<file path="config.mk">
export PLATFORM = asap7
export DESIGN_NAME = alu_arb
export DESIGN_NICKNAME = d
export VERILOG_FILES = /design/src/rtl/wisc_alu_pkg.sv /design/src/rtl/alu_arb_rr_arb2.sv /design/src/rtl/alu_arb.sv
export SDC_FILE = /design/constraint.sdc
export NUM_CORES = 1
export LEC_CHECK = 0
export ABC_AREA = 1
export BUFFER_PORTS_ARGS = -buffer_cell BUFx2_ASAP7_75t_R
export CORE_MARGIN = 1.5
export CORE_UTILIZATION = 44
export CORNER = BC
export CTS_BUF_LIST = BUFx8_ASAP7_75t_R
export DETAILED_ROUTE_END_ITERATION = 8
export MAX_ROUTING_LAYER = M5
export PLACE_DENSITY = 0.95
export SLEW_MARGIN = 25
export SYNTH_ARGS = -nofsm -noshare
export SYNTH_HDL_FRONTEND = slang
export SYNTH_SLANG_ARGS = --single-unit
export TNS_END_PERCENT = 10
</file>
<file path="constraint.sdc">
# times in ps, capacitances in fF
create_clock -name clk -period 530 [get_ports clk]
set_clock_uncertainty 5 [all_clocks]
set_input_delay 26.5 -clock clk [delete_from_list [all_inputs] [get_ports clk]]
set_output_delay 26.5 -clock clk [all_outputs]
set_load 1 [all_outputs]
</file>
<file path="src/rtl/wisc_alu_pkg.sv">
`default_nettype none
// ============================================================================
// Module      : wisc_alu_pkg
// Description : Shared ALU definitions: control codes, default widths and the
//               flag-class decode used by the ALU arbiter.
// Revision    : 1.0 - initial release
// ============================================================================
package wisc_alu_pkg;

  localparam int DATA_W_DEF = 16;
  localparam int CTRL_W_DEF = 4;

  localparam logic [3:0] ALU_ADD  = 4'b0000;
  localparam logic [3:0] ALU_NAND = 4'b0100;
  localparam logic [3:0] ALU_XOR  = 4'b1000;
  localparam logic [3:0] ALU_SLL  = 4'b1100;
  localparam logic [3:0] ALU_SRL  = 4'b1110;
  localparam logic [3:0] ALU_SRA  = 4'b1111;

  // Arithmetic ops update Z/N/V; every other code (including undefined
  // ones) updates Z only.
  typedef enum logic [0:0] {
    FL_ARITH  = 1'b0,
    FL_Z_ONLY = 1'b1
  } flag_class_e;

  function automatic flag_class_e flag_class(input logic [3:0] op);
    return (op[3:2] == 2'b00) ? FL_ARITH : FL_Z_ONLY;
  endfunction

endpackage
`default_nettype wire

</file>
<file path="src/rtl/alu_arb_rr_arb2.sv">
`default_nettype none
// ============================================================================
// Module      : rr_arb2
// Description : Two-way round-robin grant with the "served last" register.
//               Grant is combinational; last_q only moves on an accept.
// Ports       : clk, rst     - clock, synchronous active-high reset
//               valid0/1     - request present
//               accept       - the granted request was accepted this cycle
//               gnt0/gnt1    - one-hot (or zero) grant
// Revision    : 1.0 - initial release
// ============================================================================
module rr_arb2 (
  input  logic clk,
  input  logic rst,
  input  logic valid0,
  input  logic valid1,
  input  logic accept,
  output logic gnt0,
  output logic gnt1
);

  // last_q = 1 means requester 1 was served last, so requester 0 wins a tie.
  logic last_q;
  logic last_d;

  always_comb begin
    gnt0   = valid0 & (~valid1 | last_q);
    gnt1   = valid1 & (~valid0 | ~last_q);
    last_d = last_q;
    if (accept) begin
      last_d = gnt1;
    end
  end

  always_ff @(posedge clk) begin
    if (rst) begin
      last_q <= 1'b1;
    end else begin
      last_q <= last_d;
    end
  end

endmodule
`default_nettype wire

</file>
<file path="src/rtl/alu_arb.sv">
`default_nettype none
// ============================================================================
// Module      : alu_arb
// Description : Shares one external 16-bit ALU between the execute stage
//               (port 0) and the address/branch-target unit (port 1).
//               Round-robin arbitration, combinational ALU drive, one-entry
//               registered response slot, architectural Z/N/V flags.
// Ports       : clk, rst               - clock, synchronous active-high reset
//               req{0,1}_*             - valid/ready request with op, a, b,
//                                        fl_en
//               alu_a/alu_b/alu_ctrl   - to ALU; alu_result/alu_{v,n,z} back
//               rsp_valid/rsp_ready    - response handshake; rsp_id,
//                                        rsp_result
//               flag_z/flag_n/flag_v   - architectural flag register
// Option      : ALU_ARB_PERF_EN adds perf_gnt0, perf_gnt1, perf_conflict
//               (16-bit saturating counters).
// Revision    : 1.0 - initial release
// ============================================================================
module alu_arb
  import wisc_alu_pkg::*;
#(
  parameter int DATA_W = DATA_W_DEF,
  parameter int CTRL_W = CTRL_W_DEF
) (
  input  logic              clk,
  input  logic              rst,
  input  logic              req0_valid,
  output logic              req0_ready,
  input  logic [CTRL_W-1:0] req0_op,
  input  logic [DATA_W-1:0] req0_a,
  input  logic [DATA_W-1:0] req0_b,
  input  logic              req0_fl_en,
  input  logic              req1_valid,
  output logic              req1_ready,
  input  logic [CTRL_W-1:0] req1_op,
  input  logic [DATA_W-1:0] req1_a,
  input  logic [DATA_W-1:0] req1_b,
  input  logic              req1_fl_en,
  output logic [DATA_W-1:0] alu_a,
  output logic [DATA_W-1:0] alu_b,
  output logic [CTRL_W-1:0] alu_ctrl,
  input  logic [DATA_W-1:0] alu_result,
  input  logic              alu_v,
  input  logic              alu_n,
  input  logic              alu_z,
  output logic              rsp_valid,
  input  logic              rsp_ready,
  output logic              rsp_id,
  output logic [DATA_W-1:0] rsp_result,
`ifdef ALU_ARB_PERF_EN
  output logic [15:0]       perf_gnt0,
  output logic [15:0]       perf_gnt1,
  output logic [15:0]       perf_conflict,
`endif
  output logic              flag_z,
  output logic              flag_n,
  output logic              flag_v
);

  logic              slot_free;
  logic              gnt0;
  logic              gnt1;
  logic              accept;
  logic              sel_fl_en;

  logic              rsp_valid_q, rsp_valid_d;
  logic              rsp_id_q, rsp_id_d;
  logic [DATA_W-1:0] rsp_result_q, rsp_result_d;
  logic              flag_z_q, flag_z_d;
  logic              flag_n_q, flag_n_d;
  logic              flag_v_q, flag_v_d;

  // The slot can take a new result if empty or being drained this cycle.
  assign slot_free  = ~rsp_valid_q | rsp_ready;
  assign req0_ready = gnt0 & slot_free;
  assign req1_ready = gnt1 & slot_free;
  assign accept     = req0_ready | req1_ready;

  rr_arb2 u_rr_arb2 (
    .clk    (clk),
    .rst    (rst),
    .valid0 (req0_valid),
    .valid1 (req1_valid),
    .accept (accept),
    .gnt0   (gnt0),
    .gnt1   (gnt1)
  );

  // Port 0 is the default mux leg, so the ALU sees defined values when idle.
  always_comb begin
    alu_a     = req0_a;
    alu_b     = req0_b;
    alu_ctrl  = req0_op;
    sel_fl_en = req0_fl_en;
    if (gnt1) begin
      alu_a     = req1_a;
      alu_b     = req1_b;
      alu_ctrl  = req1_op;
      sel_fl_en = req1_fl_en;
    end
  end

  always_comb begin
    rsp_valid_d  = rsp_valid_q;
    rsp_id_d     = rsp_id_q;
    rsp_result_d = rsp_result_q;
    flag_z_d     = flag_z_q;
    flag_n_d     = flag_n_q;
    flag_v_d     = flag_v_q;
    if (accept) begin
      rsp_valid_d  = 1'b1;
      rsp_id_d     = req1_ready;
      rsp_result_d = alu_result;
      if (sel_fl_en) begin
        flag_z_d = alu_z;
        if (flag_class(alu_ctrl[3:0]) == FL_ARITH) begin
          flag_n_d = alu_n;
          flag_v_d = alu_v;
        end
      end
    end else if (rsp_ready) begin
      rsp_valid_d = 1'b0;
    end
  end

  always_ff @(posedge clk) begin
    if (rst) begin
      rsp_valid_q  <= 1'b0;
      rsp_id_q     <= 1'b0;
      rsp_result_q <= '0;
      flag_z_q     <= 1'b0;
      flag_n_q     <= 1'b0;
      flag_v_q     <= 1'b0;
    end else begin
      rsp_valid_q  <= rsp_valid_d;
      rsp_id_q     <= rsp_id_d;
      rsp_result_q <= rsp_result_d;
      flag_z_q     <= flag_z_d;
      flag_n_q     <= flag_n_d;
      flag_v_q     <= flag_v_d;
    end
  end

  assign rsp_valid  = rsp_valid_q;
  assign rsp_id     = rsp_id_q;
  assign rsp_result = rsp_result_q;
  assign flag_z     = flag_z_q;
  assign flag_n     = flag_n_q;
  assign flag_v     = flag_v_q;

`ifdef ALU_ARB_PERF_EN
  logic [15:0] perf_gnt0_q, perf_gnt0_d;
  logic [15:0] perf_gnt1_q, perf_gnt1_d;
  logic [15:0] perf_conflict_q, perf_conflict_d;

  // All counters stick at 16'hFFFF rather than wrapping.
  always_comb begin
    perf_gnt0_d     = perf_gnt0_q;
    perf_gnt1_d     = perf_gnt1_q;
    perf_conflict_d = perf_conflict_q;
    if (req0_ready && (perf_gnt0_q != 16'hFFFF)) begin
      perf_gnt0_d = perf_gnt0_q + 16'd1;
    end
    if (req1_ready && (perf_gnt1_q != 16'hFFFF)) begin
      perf_gnt1_d = perf_gnt1_q + 16'd1;
    end
    if (req0_valid && req1_valid && slot_free && (perf_conflict_q != 16'hFFFF)) begin
      perf_conflict_d = perf_conflict_q + 16'd1;
    end
  end

  always_ff @(posedge clk) begin
    if (rst) begin
      perf_gnt0_q     <= '0;
      perf_gnt1_q     <= '0;
      perf_conflict_q <= '0;
    end else begin
      perf_gnt0_q     <= perf_gnt0_d;
      perf_gnt1_q     <= perf_gnt1_d;
      perf_conflict_q <= perf_conflict_d;
    end
  end

  assign perf_gnt0     = perf_gnt0_q;
  assign perf_gnt1     = perf_gnt1_q;
  assign perf_conflict = perf_conflict_q;
`endif

endmodule
`default_nettype wire

</file>
; ---- After elaboration in Yosys (flattened, before gate mapping)
; Index checks and enable logic that the tools add are counted.
[totals]
reg_bits = 22
output_inout_bits = 59
in_bits = 98
[op_classes]
reduce_logical = 4
mux = 6
bitwise_logic = 12
[ops]
columns = cell, n
row1 = 16-bit two-way mux, 2
row2 = 1-bit AND, 4
row3 = 4-bit two-way mux, 1
row4 = 1-bit inverter, 4
row5 = 1-bit OR, 4
row6 = 1-bit two-way mux, 3
row7 = 3-bit AND reduction, 1
row8 = 2-bit logical NOT, 1
row9 = 2-bit AND reduction, 1
row10 = 2-bit nonzero test, 1

; ---- Longest topological paths before layout
; Gate-level depths: netlist (run 1).
[depth]
depth_word = 6
ltp_mapped = 9

; ---- Hierarchy
; A second synthesis (run 1) with hierarchy kept.
[unflattened]
cells_unflattened = 200
hier_area_um2 = 21.870
[modules_own_cells]
columns = module, cells_per_inst, seq_area_each_um2, instances, area_each_um2
row1 = alu_arb, 191, 6.124, 1, 20.879
row2 = rr_arb2, 9, 0.292, 1, 0.991

; ---- Worst setup path before layout (run 1)
; No wires, ideal clock.
[synth_timing]
path_type = register to register
start = register u_rr_arb2.last_q
end = register rsp_result_q[15], in the netlist rsp_result[15]
period_less_slack_ps = 184.2
setup_slack_ps = 345.8
arrival_ps = 164.2
stages_incl_launch_ff = 7
path_buffers = 2
path_cell_list = DFFHQNx1 INVx1 AOI21x1 BUFx6f OAI21x1 BUFx3 OA21x2
[synth_between]
elab_chain_cells = 5
word_cells_on_any_way = 8
cone_classes = bitwise: 8
[synth_rtl]
columns = item, line
row1 = "start, declared", alu_arb_rr_arb2.sv:23  ; logic last_q;
row2 = "start signal, assigned", alu_arb_rr_arb2.sv:39  ; last_q <= last_d;
row3 = 1-bit inverter, alu_arb_rr_arb2.sv:28  ; gnt1 = valid1 & (~valid0 | ~last_q);
row4 = 1-bit OR, alu_arb_rr_arb2.sv:28
row5 = 1-bit AND, alu_arb_rr_arb2.sv:28
row6 = 1-bit AND, alu_arb.sv:76  ; assign req1_ready = gnt1 & slot_free;
row7 = 1-bit OR (*), alu_arb.sv:77  ; assign accept = req0_ready | req1_ready;
row8 = "end signal, assigned", alu_arb.sv:137  ; rsp_result_q <= rsp_result_d;
row9 = "end, declared", alu_arb.sv:68  ; logic [DATA_W-1:0] rsp_result_q, rsp_result_d;
; Every way passes the cells marked *; elsewhere a longest branch is shown, timed or not.
; A chain may end at the register's enable or synchronous reset.

; ---- Worst setup path in the final report (run 1)
[layout_timing]
start = register u_rr_arb2.last_q
end = register flag_z_q, in the netlist flag_z
[layout_between]
elab_chain_cells = 6
word_cells_on_any_way = 10
cone_classes = mux: 1 / bitwise: 8 / reduce/logical: 1
[layout_rtl]
columns = item, line
row1 = 1-bit inverter, alu_arb_rr_arb2.sv:28
row2 = 1-bit OR, alu_arb_rr_arb2.sv:28
row3 = 1-bit AND, alu_arb_rr_arb2.sv:28
row4 = 1-bit AND, alu_arb.sv:76
row5 = 1-bit OR, alu_arb.sv:77
row6 = 2-bit AND reduction (no line) (*), -
row7 = "end signal, assigned", alu_arb.sv:138  ; flag_z_q <= flag_z_d;
row8 = "end, declared", alu_arb.sv:69  ; logic flag_z_q, flag_z_d;
; Marks and branches as above.

==> impl_metrics.py, run 1 <==
metrics = {
    "min_path": {
        "hold_depth": 2,
        "timing.hold.worst.start": "alu_result[8]",
        "hold_class": "input pin to flop",
    },
    "floorplan": {
        "fp.dieH_um": 10.1,
        "rows": 25,
        "initial_utilization_pct": 46.6,
        "design.portCount": 157,
        "chip_width_um": 10.1,
        "fp.dieArea_um2": 102,
        "core_um2": 47.7,
    },
    "critical_path": {
        "worst_path_max_fanout": 38,
        "worst_path_most_repeated_cell": "OAI21x1",
        "crit_type": "flop to flop",
        "crit_path_max_incr_delay_ps": 87,
        "startpoint": "u_rr_arb2.last_q",
        "regToRegStartpoint": "u_rr_arb2.last_q",
        "rr_worst_depth": 5,
        "crit_path_cell_trace": "OAI21x1 > AOI21x1 > OAI21x1 > NOR2x1 > AOI211x1",
        "worst_setup_path_end_kind": "flop",
        "worst_setup_path_start_kind": "flop",
        "crit_slowest_cell": "OAI21x1",
        "required_ps": 548,
        "worstPathArrival_ps": 302,
    },
    "placed_design": {
        "io_buffer_count": 156,
        "detailedPlacementHpwl_um": 691,
        "place_worst_setup_slack_ps": 242,
        "routabilityCongestion": 0.561,
        "placed_cells": 395,
    },
    "sta": {
        "tightest_slew_ps": 184,
        "max_slew_headroom_pct": 42.6,
        "fin_crit_sh_pct": 53.6,
        "report.final.slew_viol_count": 0,
        "hold_violations": 0,
        "fin_ws_ps": 246,
        "max_freq_ghz": 3.52,
        "setup_viol": 0,
        "total_negative_slack_ps": 0,
        "period_needed_ps": 284,
        "setup_repair_after_global_routing_missed_its_margin": "no",
    },
    "clocking": {
        "clkSinkCount": 22,
        "cts.reportedPaths.clkPinSlew_ps": 12,
        "clock_tree.root_cell": "BUFx8",
        "cts_buffers": 3,
        "holdBufCountCts": 1,
        "cts_tree": "done",
        "worst_skew_late_latency_ps": 34,
        "ctsResizeCount": 0,
        "max-clock-path-buffers": 2,
        "cts_setup_buffers": 0,
        "htreeDepth": 1,
    },
    "layout": {
        "antennaDiodeCount": 0,
        "final_net_count": 449,
        "final_cell_count_no_fill": 400,
        "areaGrowthSynthToFinish_pct": 57.4,
        "final_layout_size_suffix_gt1_share_pct": 67.7,
        "fillerInstances": 268,
        "multi_input_area_um2": 13.4,
        "utilization_pct": 73.3,
        "ff_latch_area_um2": 6.42,
    },
    "logic_synthesis": {
        "synth_commonest_cells": "AND2x2, AO21x1, OA21x2",
        "synth_area_leader_cell": "DFFHQNx1",
        "ys.flop_type": "DFFHQNx1",
        "synth_area_per_cell_um2": 0.112,
        "yosys_warnings": 1,
        "post_synthesis_async_set_or_reset_flop_share_pct": 0,
        "synth_cell_types": 18,
        "synthCells": 199,
        "synthesis.nets": 297,
        "ys_seq_elements": 22,
        "synth_largest_type_area_fraction_pct": 28.8,
        "post_synth_instance_area_um2": 22.2,
        "synth.area.top_cells": "DFFHQNx1, OA21x2, AND2x2, AO21x1, INVx1",
        "synth.yosys.seq_area_share_pct": 28.8,
    },
    "routing": {
        "route.antenna.remaining_nets": 0,
        "detail_route.wl_per_cell_um": 1.95,
        "routed_length_on_m3_um": 288,
        "route.m4.wl_um": 146,
        "totalWireLength_um": 781,
        "first_pass_iters": 4,
        "drc_errors": 0,
        "post_drt_via_cell_ratio": 5.89,
        "wl_m2_um": 273,
        "vias_after_detailed_routing": 2354,
        "first_iter_violations": 35,
    },
    "flow_run": {
        "max_cap_viols": 0,
    },
    "global_routing": {
        "grt_first_pass_wirelength_um": 1150,
        "via_count_of_the_first_global_routing_pass": 2317,
        "global_route.usage.total_pct": 11.7,
        "grt_overflow": 0,
        "grt_start_max_net_pins": 39,
    },
    "pwr": {
        "leakagePower_uw": 0.0213,
        "design_power_total_uw": 223,
        "pwr_density_cell_mw_per_mm2": 6350,
        "irDropWorstVdd_mv": 1.60,
    },
    "run_status": {
        "outcome": "completed",
    },
}
[logic make-up (layout without fill, tap and decap cells)]
group                  after synthesis  in the layout  synth area share [%]
AND/OR/NAND/NOR                     54             54                  22.9
buffers and inverters               40            191                  10.9
AO/OA/AOI/OAI                       83             83                  37.3
flip-flops                          22             22                  28.8
[worst max-delay path, delay by kind of cell (launching register included)]
kind	cells	cell delay, ps
AO/OA/AOI/OAI	4	205
AND/OR/NAND/NOR	1	13
flip-flops	1	48
[layer usage]
metal,share of wire (%),vias to the layer above,GRT usage (%)
M1,-,947,-
M2,35,1115,19.5
M3,37,231,16.1
M4,19,61,4.31
M5,9.3,0,4.30
M6,0,0,-
M7,0,-,-
[registers in the layout, summed over array words and instances (netlist names)]
signal / flops
flag_v: 1
flag_z: 1
u_rr_arb2.last_q: 1
flag_n: 1
rsp_result: 16
rsp_id: 1
rsp_valid: 1
[worst paths after layout]
path,slack (ps),to
min reg2reg,38,flag_z
max reg2reg,246,flag_z
max,246,flag_z
min,2,rsp_result[8]
[cells in the final DEF (no fill, tap or decap)]
cell	netlist	final
NOR2x2	4	4
NOR2x1	9	9
INVx2	2	2
OA21x2	33	33
OAI21x1	5	5
BUFx6f	4	1
NAND2x1	4	4
BUFx10	0	1
BUFx8	0	4
AOI21x1	7	7
OAI22x1	1	1
AOI211x1	1	1
AND2x2	35	35
DFFHQNx1	22	22
INVx1	26	26
BUFx2	7	157
NAND3x1	2	2
AO221x1	1	1
AO21x1	35	35
[metrics by stage]
stage	hold WS (ps)	cell area (um2)
2_1_floorplan	16.2	22.2
3_3_place_gp	34.7	33.9
3_5_place_dp	34.8	34.2
4_1_cts	1.77	35.0
5_1_grt	1.16	35.0
6_report	1.97	35.0
[where the power goes]
part | internal, uW | switching, uW | leakage (uW)
Clock | 34.1 | 19.4 | 0.000609
Combinational | 55.0 | 40.3 | 0.0172
Sequential | 71.2 | 2.49 | 0.00351
[area by class of cell]
class,count,area share [%]
Multi-Input combinational cell,137,38.3
Clock buffer,4,2.00
Sequential cell,22,18.3
Timing Repair Buffer,159,33.7
Inverter,28,3.58
Tap cell,50,4.16
No activity file was read; power rests on OpenSTA's default activity.
==> run 2: changes to the inputs <==
--- a/config.mk
+++ b/config.mk
@@ -8,12 +8,12 @@
 export ABC_AREA = 1
 export BUFFER_PORTS_ARGS = -buffer_cell BUFx2_ASAP7_75t_R
 export CORE_MARGIN = 1.5
-export CORE_UTILIZATION = 44
+export CORE_UTILIZATION = 37
 export CORNER = BC
 export CTS_BUF_LIST = BUFx8_ASAP7_75t_R
 export DETAILED_ROUTE_END_ITERATION = 8
 export MAX_ROUTING_LAYER = M5
-export PLACE_DENSITY = 0.95
+export PLACE_DENSITY = 0.88
 export SLEW_MARGIN = 25
 export SYNTH_ARGS = -nofsm -noshare
 export SYNTH_HDL_FRONTEND = slang
==> constraint.sdc (replaced) <==
# times in ps, capacitances in fF
create_clock -name clk -period 240 [get_ports clk]
set_clock_uncertainty 5 [all_clocks]
set_input_delay 12 -clock clk [delete_from_list [all_inputs] [get_ports clk]]
set_output_delay 12 -clock clk [all_outputs]
set_load 1 [all_outputs]
==> impl_metrics.py, run 2 (synthesis gave the netlist of run 1 again) <==
metrics = {
    "sta": {
        "total_negative_slack_ps": 0,
        "max_freq_ghz": 4.41,
        "period_needed_ps": 227,
        "fin_crit_sh_pct": 94.6,
        "setup_viol": 0,
        "report.final.slew_viol_count": 0,
        "setup_repair_after_global_routing_missed_its_margin": "no",
        "tightest_slew_ps": 95.1,
        "fin_ws_ps": 13.0,
        "max_slew_headroom_pct": 70.3,
        "hold_violations": 0,
    },
    "flow_run": {
        "max_cap_viols": 0,
    },
    "clocking": {
        "cts_setup_buffers": 0,
        "worst_skew_late_latency_ps": 34,
        "clkSinkCount": 22,
        "holdBufCountCts": 38,
        "htreeDepth": 1,
        "cts_tree": "done",
        "ctsResizeCount": 0,
        "clock_tree.root_cell": "BUFx8",
        "max-clock-path-buffers": 2,
        "cts_buffers": 3,
        "cts.reportedPaths.clkPinSlew_ps": 12,
    },
    "floorplan": {
        "fp.dieH_um": 10.8,
        "fp.dieArea_um2": 116,
        "chip_width_um": 10.8,
        "initial_utilization_pct": 38.1,
        "core_um2": 58.4,
        "rows": 28,
        "design.portCount": 157,
    },
    "global_routing": {
        "grt_overflow": 0,
        "grt_start_max_net_pins": 35,
        "via_count_of_the_first_global_routing_pass": 2508,
        "global_route.usage.total_pct": 10.9,
        "grt_first_pass_wirelength_um": 1210,
    },
    "critical_path": {
        "required_ps": 223,
        "worst_setup_path_start_kind": "flop",
        "crit_type": "flop to output pin",
        "worstPathArrival_ps": 210,
        "worst_path_max_fanout": 34,
        "worst_setup_path_end_kind": "output pin",
    },
    "layout": {
        "fillerInstances": 301,
        "layout_common_cells": "BUFx2, AND2x2, AO21x1",
        "antennaDiodeCount": 0,
        "largest_register_ff_count": 16,
        "final_net_count": 487,
        "fin_area_um2": 37.7,
        "areaGrowthSynthToFinish_pct": 69.5,
        "layout_commonest_cell": "BUFx2",
        "utilization_pct": 64.6,
        "final_layout_size_suffix_gt1_share_pct": 70.9,
    },
    "routing": {
        "drc_errors": 0,
        "totalWireLength_um": 826,
        "wl_m2_um": 265,
        "post_drt_via_cell_ratio": 5.75,
        "route.m4.wl_um": 155,
        "route.antenna.remaining_nets": 0,
        "routed_length_on_m3_um": 335,
        "vias_after_detailed_routing": 2553,
        "detail_route.wl_per_cell_um": 1.86,
        "first_iter_violations": 64,
        "first_pass_iters": 3,
    },
    "pwr": {
        "pwr_density_cell_mw_per_mm2": 13000,
        "irDropWorstVdd_mv": 3.41,
        "leakagePower_uw": 0.0227,
    },
    "run_status": {
        "outcome": "completed",
    },
    "placed_design": {
        "io_buffer_count": 156,
        "routabilityCongestion": 0.575,
        "post_dp_cell_area_um2": 34.3,
        "place_worst_setup_slack_ps": 36.8,
        "detailedPlacementHpwl_um": 663,
    },
    "min_path": {
        "hold_class": "input pin to flop",
    },
}
==> run 2: stage by stage <==
stage          hold WS (ps)  power, uW  std cells
2_1_floorplan          1.73        292        199
3_3_place_gp           20.4        373        402
3_5_place_dp           21.3        374        402
4_1_cts                2.76        491        444
5_1_grt                3.08        505        444
6_report               3.12        491        444
==> run 2: layout make-up <==
type | instances | area [um2] | share of cell area (%)
Clock inverter | 1 | 0.0729 | 0.193
Clock buffer | 3 | 0.525 | 1.39
Sequential cell | 22 | 6.42 | 17.0
Timing Repair Buffer | 197 | 14.4 | 38.2
Inverter | 28 | 1.25 | 3.33
Multi-Input combinational cell | 137 | 13.4 | 35.5
Tap cell | 56 | 1.63 | 4.33
==> run 2: path summary, 6_finish.rpt <==
check	endpoint	cells after the start	slack, ps	start
setup / recovery	alu_a[9]	5	13	u_rr_arb2.last_q
hold / removal	u_rr_arb2.last_q	3	3	rst
setup reg to reg	flag_v	7	26	u_rr_arb2.last_q
hold reg to reg	flag_z	1	37	flag_z
==> run 2: worst max-delay path, stage by stage, from the launching register on <==
cell and delay, ps:
DFFHQNx1 50, INVx1 18, AOI21x1 26, BUFx3 39
AO21x1 21, BUFx2 14
==> run 2: where the power goes <==
group / internal, uW / total (uW) / switching [uW]
registers: 157 / 162 / 5.36
clock network: 59.0 / 107 / 48.2
logic: 129 / 221 / 92.5
total: 345 / 491 / 146
==> run 2: layer usage <==
layer  up-vias  GRT usage, %  share of wire (%)
M7           -             -                  0
M6           0             -                  0
M5           0          3.62                8.4
M4          65          4.78                 19
M3         213          16.4                 41
M2        1252          16.1                 32
M1        1023             -                  -
==> run 3: changes to the inputs <==
--- a/config.mk
+++ b/config.mk
@@ -12,6 +12,7 @@
 export CORNER = BC
 export CTS_BUF_LIST = BUFx8_ASAP7_75t_R
 export DETAILED_ROUTE_END_ITERATION = 8
+export GPL_TIMING_DRIVEN = 0
 export MAX_ROUTING_LAYER = M5
 export PLACE_DENSITY = 0.88
 export SLEW_MARGIN = 25
==> impl_metrics.py, run 3 (synthesis gave the netlist of run 1 again) <==
metrics = {
    "floorplan": {
        "design.portCount": 157,
        "fp.dieArea_um2": 116,
        "core_um2": 58.4,
        "fp.dieH_um": 10.8,
        "chip_width_um": 10.8,
        "initial_utilization_pct": 38.1,
        "rows": 28,
    },
    "sta": {
        "max_freq_ghz": 4.67,
        "report.final.slew_viol_count": 0,
        "total_negative_slack_ps": 0,
        "max_slew_headroom_pct": 80.1,
        "period_needed_ps": 214,
        "tightest_slew_ps": 63.8,
        "fin_ws_ps": 25.7,
        "fin_crit_sh_pct": 89.3,
        "setup_viol": 0,
        "hold_violations": 0,
        "setup_repair_after_global_routing_missed_its_margin": "no",
    },
    "pwr": {
        "pwr-share-comb_pct": 45.8,
        "switchingPower_uw": 147,
        "pwr_density_cell_mw_per_mm2": 12900,
        "power_frac_seq_pct": 32.7,
        "cell_internal_pwr_uw": 350,
        "irDropWorstVdd_mv": 4.46,
        "share_clk_of_total_power_pct": 21.5,
        "netSwitchingFraction_pct": 29.6,
        "leakagePower_uw": 0.0234,
    },
    "layout": {
        "antennaDiodeCount": 0,
        "areaGrowthSynthToFinish_pct": 73.3,
        "layout_common_cells": "BUFx2, AND2x2, AO21x1",
        "fillerInstances": 320,
        "final_net_count": 495,
        "final_layout_size_suffix_gt1_share_pct": 71.5,
        "layout_commonest_cell": "BUFx2",
        "largest_register_ff_count": 16,
    },
    "critical_path": {
        "worst_path_max_fanout": 10,
        "rr_worst_depth": 8,
        "worstPathArrival_ps": 197,
        "crit_type": "flop to output pin",
        "required_ps": 223,
        "worst_setup_path_end_kind": "output pin",
        "worst_setup_path_start_kind": "flop",
    },
    "clocking": {
        "cts_setup_buffers": 0,
        "clock_tree.root_cell": "BUFx8",
        "ctsResizeCount": 0,
        "max-clock-path-buffers": 2,
        "clkSinkCount": 22,
        "htreeDepth": 1,
        "cts_buffers": 3,
        "cts_tree": "done",
        "worst_skew_late_latency_ps": 34,
        "cts.reportedPaths.clkPinSlew_ps": 13,
    },
    "placed_design": {
        "io_buffer_count": 155,
        "detailedPlacementHpwl_um": 686,
        "routabilityCongestion": 0.572,
        "place_worst_setup_slack_ps": 40.8,
    },
    "routing": {
        "first_pass_iters": 4,
        "first_iter_violations": 52,
        "vias_after_detailed_routing": 2502,
        "post_drt_via_cell_ratio": 5.54,
        "totalWireLength_um": 825,
        "drc_errors": 0,
        "route.antenna.remaining_nets": 0,
        "detail_route.wl_per_cell_um": 1.83,
    },
    "flow_run": {
        "max_cap_viols": 0,
    },
    "run_status": {
        "outcome": "completed",
    },
    "min_path": {
        "hold_depth": 3,
        "hold_class": "input pin to flop",
    },
    "global_routing": {
        "grt_overflow": 0,
        "grt_start_max_net_pins": 14,
        "grt_first_pass_wirelength_um": 1230,
        "global_route.usage.total_pct": 10.9,
        "via_count_of_the_first_global_routing_pass": 2575,
    },
}
run 3: metal layers:
metal	GRT usage [%]	routed length, um
M3	16.3	334
M7	-	0
M6	-	0
M2	16.7	273
M5	2.92	62
M4	5.10	154
run 3: critical path, cell delays in order, from the launching register on:
cell and delay, ps:
DFFHQNx1 50, INVx1 18, AOI21x1 17, BUFx6f 19, BUFx2 24, AO21x1 18
BUFx2 14
run 3: worst paths after layout:
check	start	endpoint	slack [ps]
worst min register to register	flag_z	flag_z	36
worst max register to register	u_rr_arb2.last_q	flag_n	39
worst max-delay path	u_rr_arb2.last_q	alu_a[10]	26
worst min-delay path	rst	u_rr_arb2.last_q	1
run 3: stage by stage:
step	cell area [um2]	hold slack [ps]	cells	power, uW	util (%)
5_1_grt	38.5	2.39	452	512	66.0
4_1_cts	38.5	1.69	452	498	66.0
2_1_floorplan	22.2	1.73	199	292	-
6_report	38.5	1.17	452	497	66.0
3_3_place_gp	35.2	20.8	410	379	60.3
3_5_place_dp	35.2	20.7	410	382	60.3
run 3: cell type report:
class	instances	area [um2]	share of cell area, %
clock buffers	3	0.525	1.36
well taps	56	1.63	4.24
flip-flops and latches	22	6.42	16.6
inverters	28	1.25	3.25
clock inverters	1	0.0729	0.189
plain buffers	12	1.18	3.06
repair buffers	193	14.1	36.5
multi-input cells	137	13.4	34.8
run 3: timing repair:
| item | in CTS | in global routing |
|---|---|---|
| endpoints found under the setup margin | 0 | 0 |
| hold buffers | 38 | 0 |
| hold endpoints to repair | 20 | 0 |
run 3: power by group through the flow:
stage | clock network [uW] | registers, uW | logic [uW]
after global routing | 110 | 163 | 239
after floorplan | 0 | 166 | 126
after detailed placement | 0 | 166 | 215
after global placement | 0 | 166 | 213
final | 107 | 163 | 228
after CTS | 107 | 163 | 229
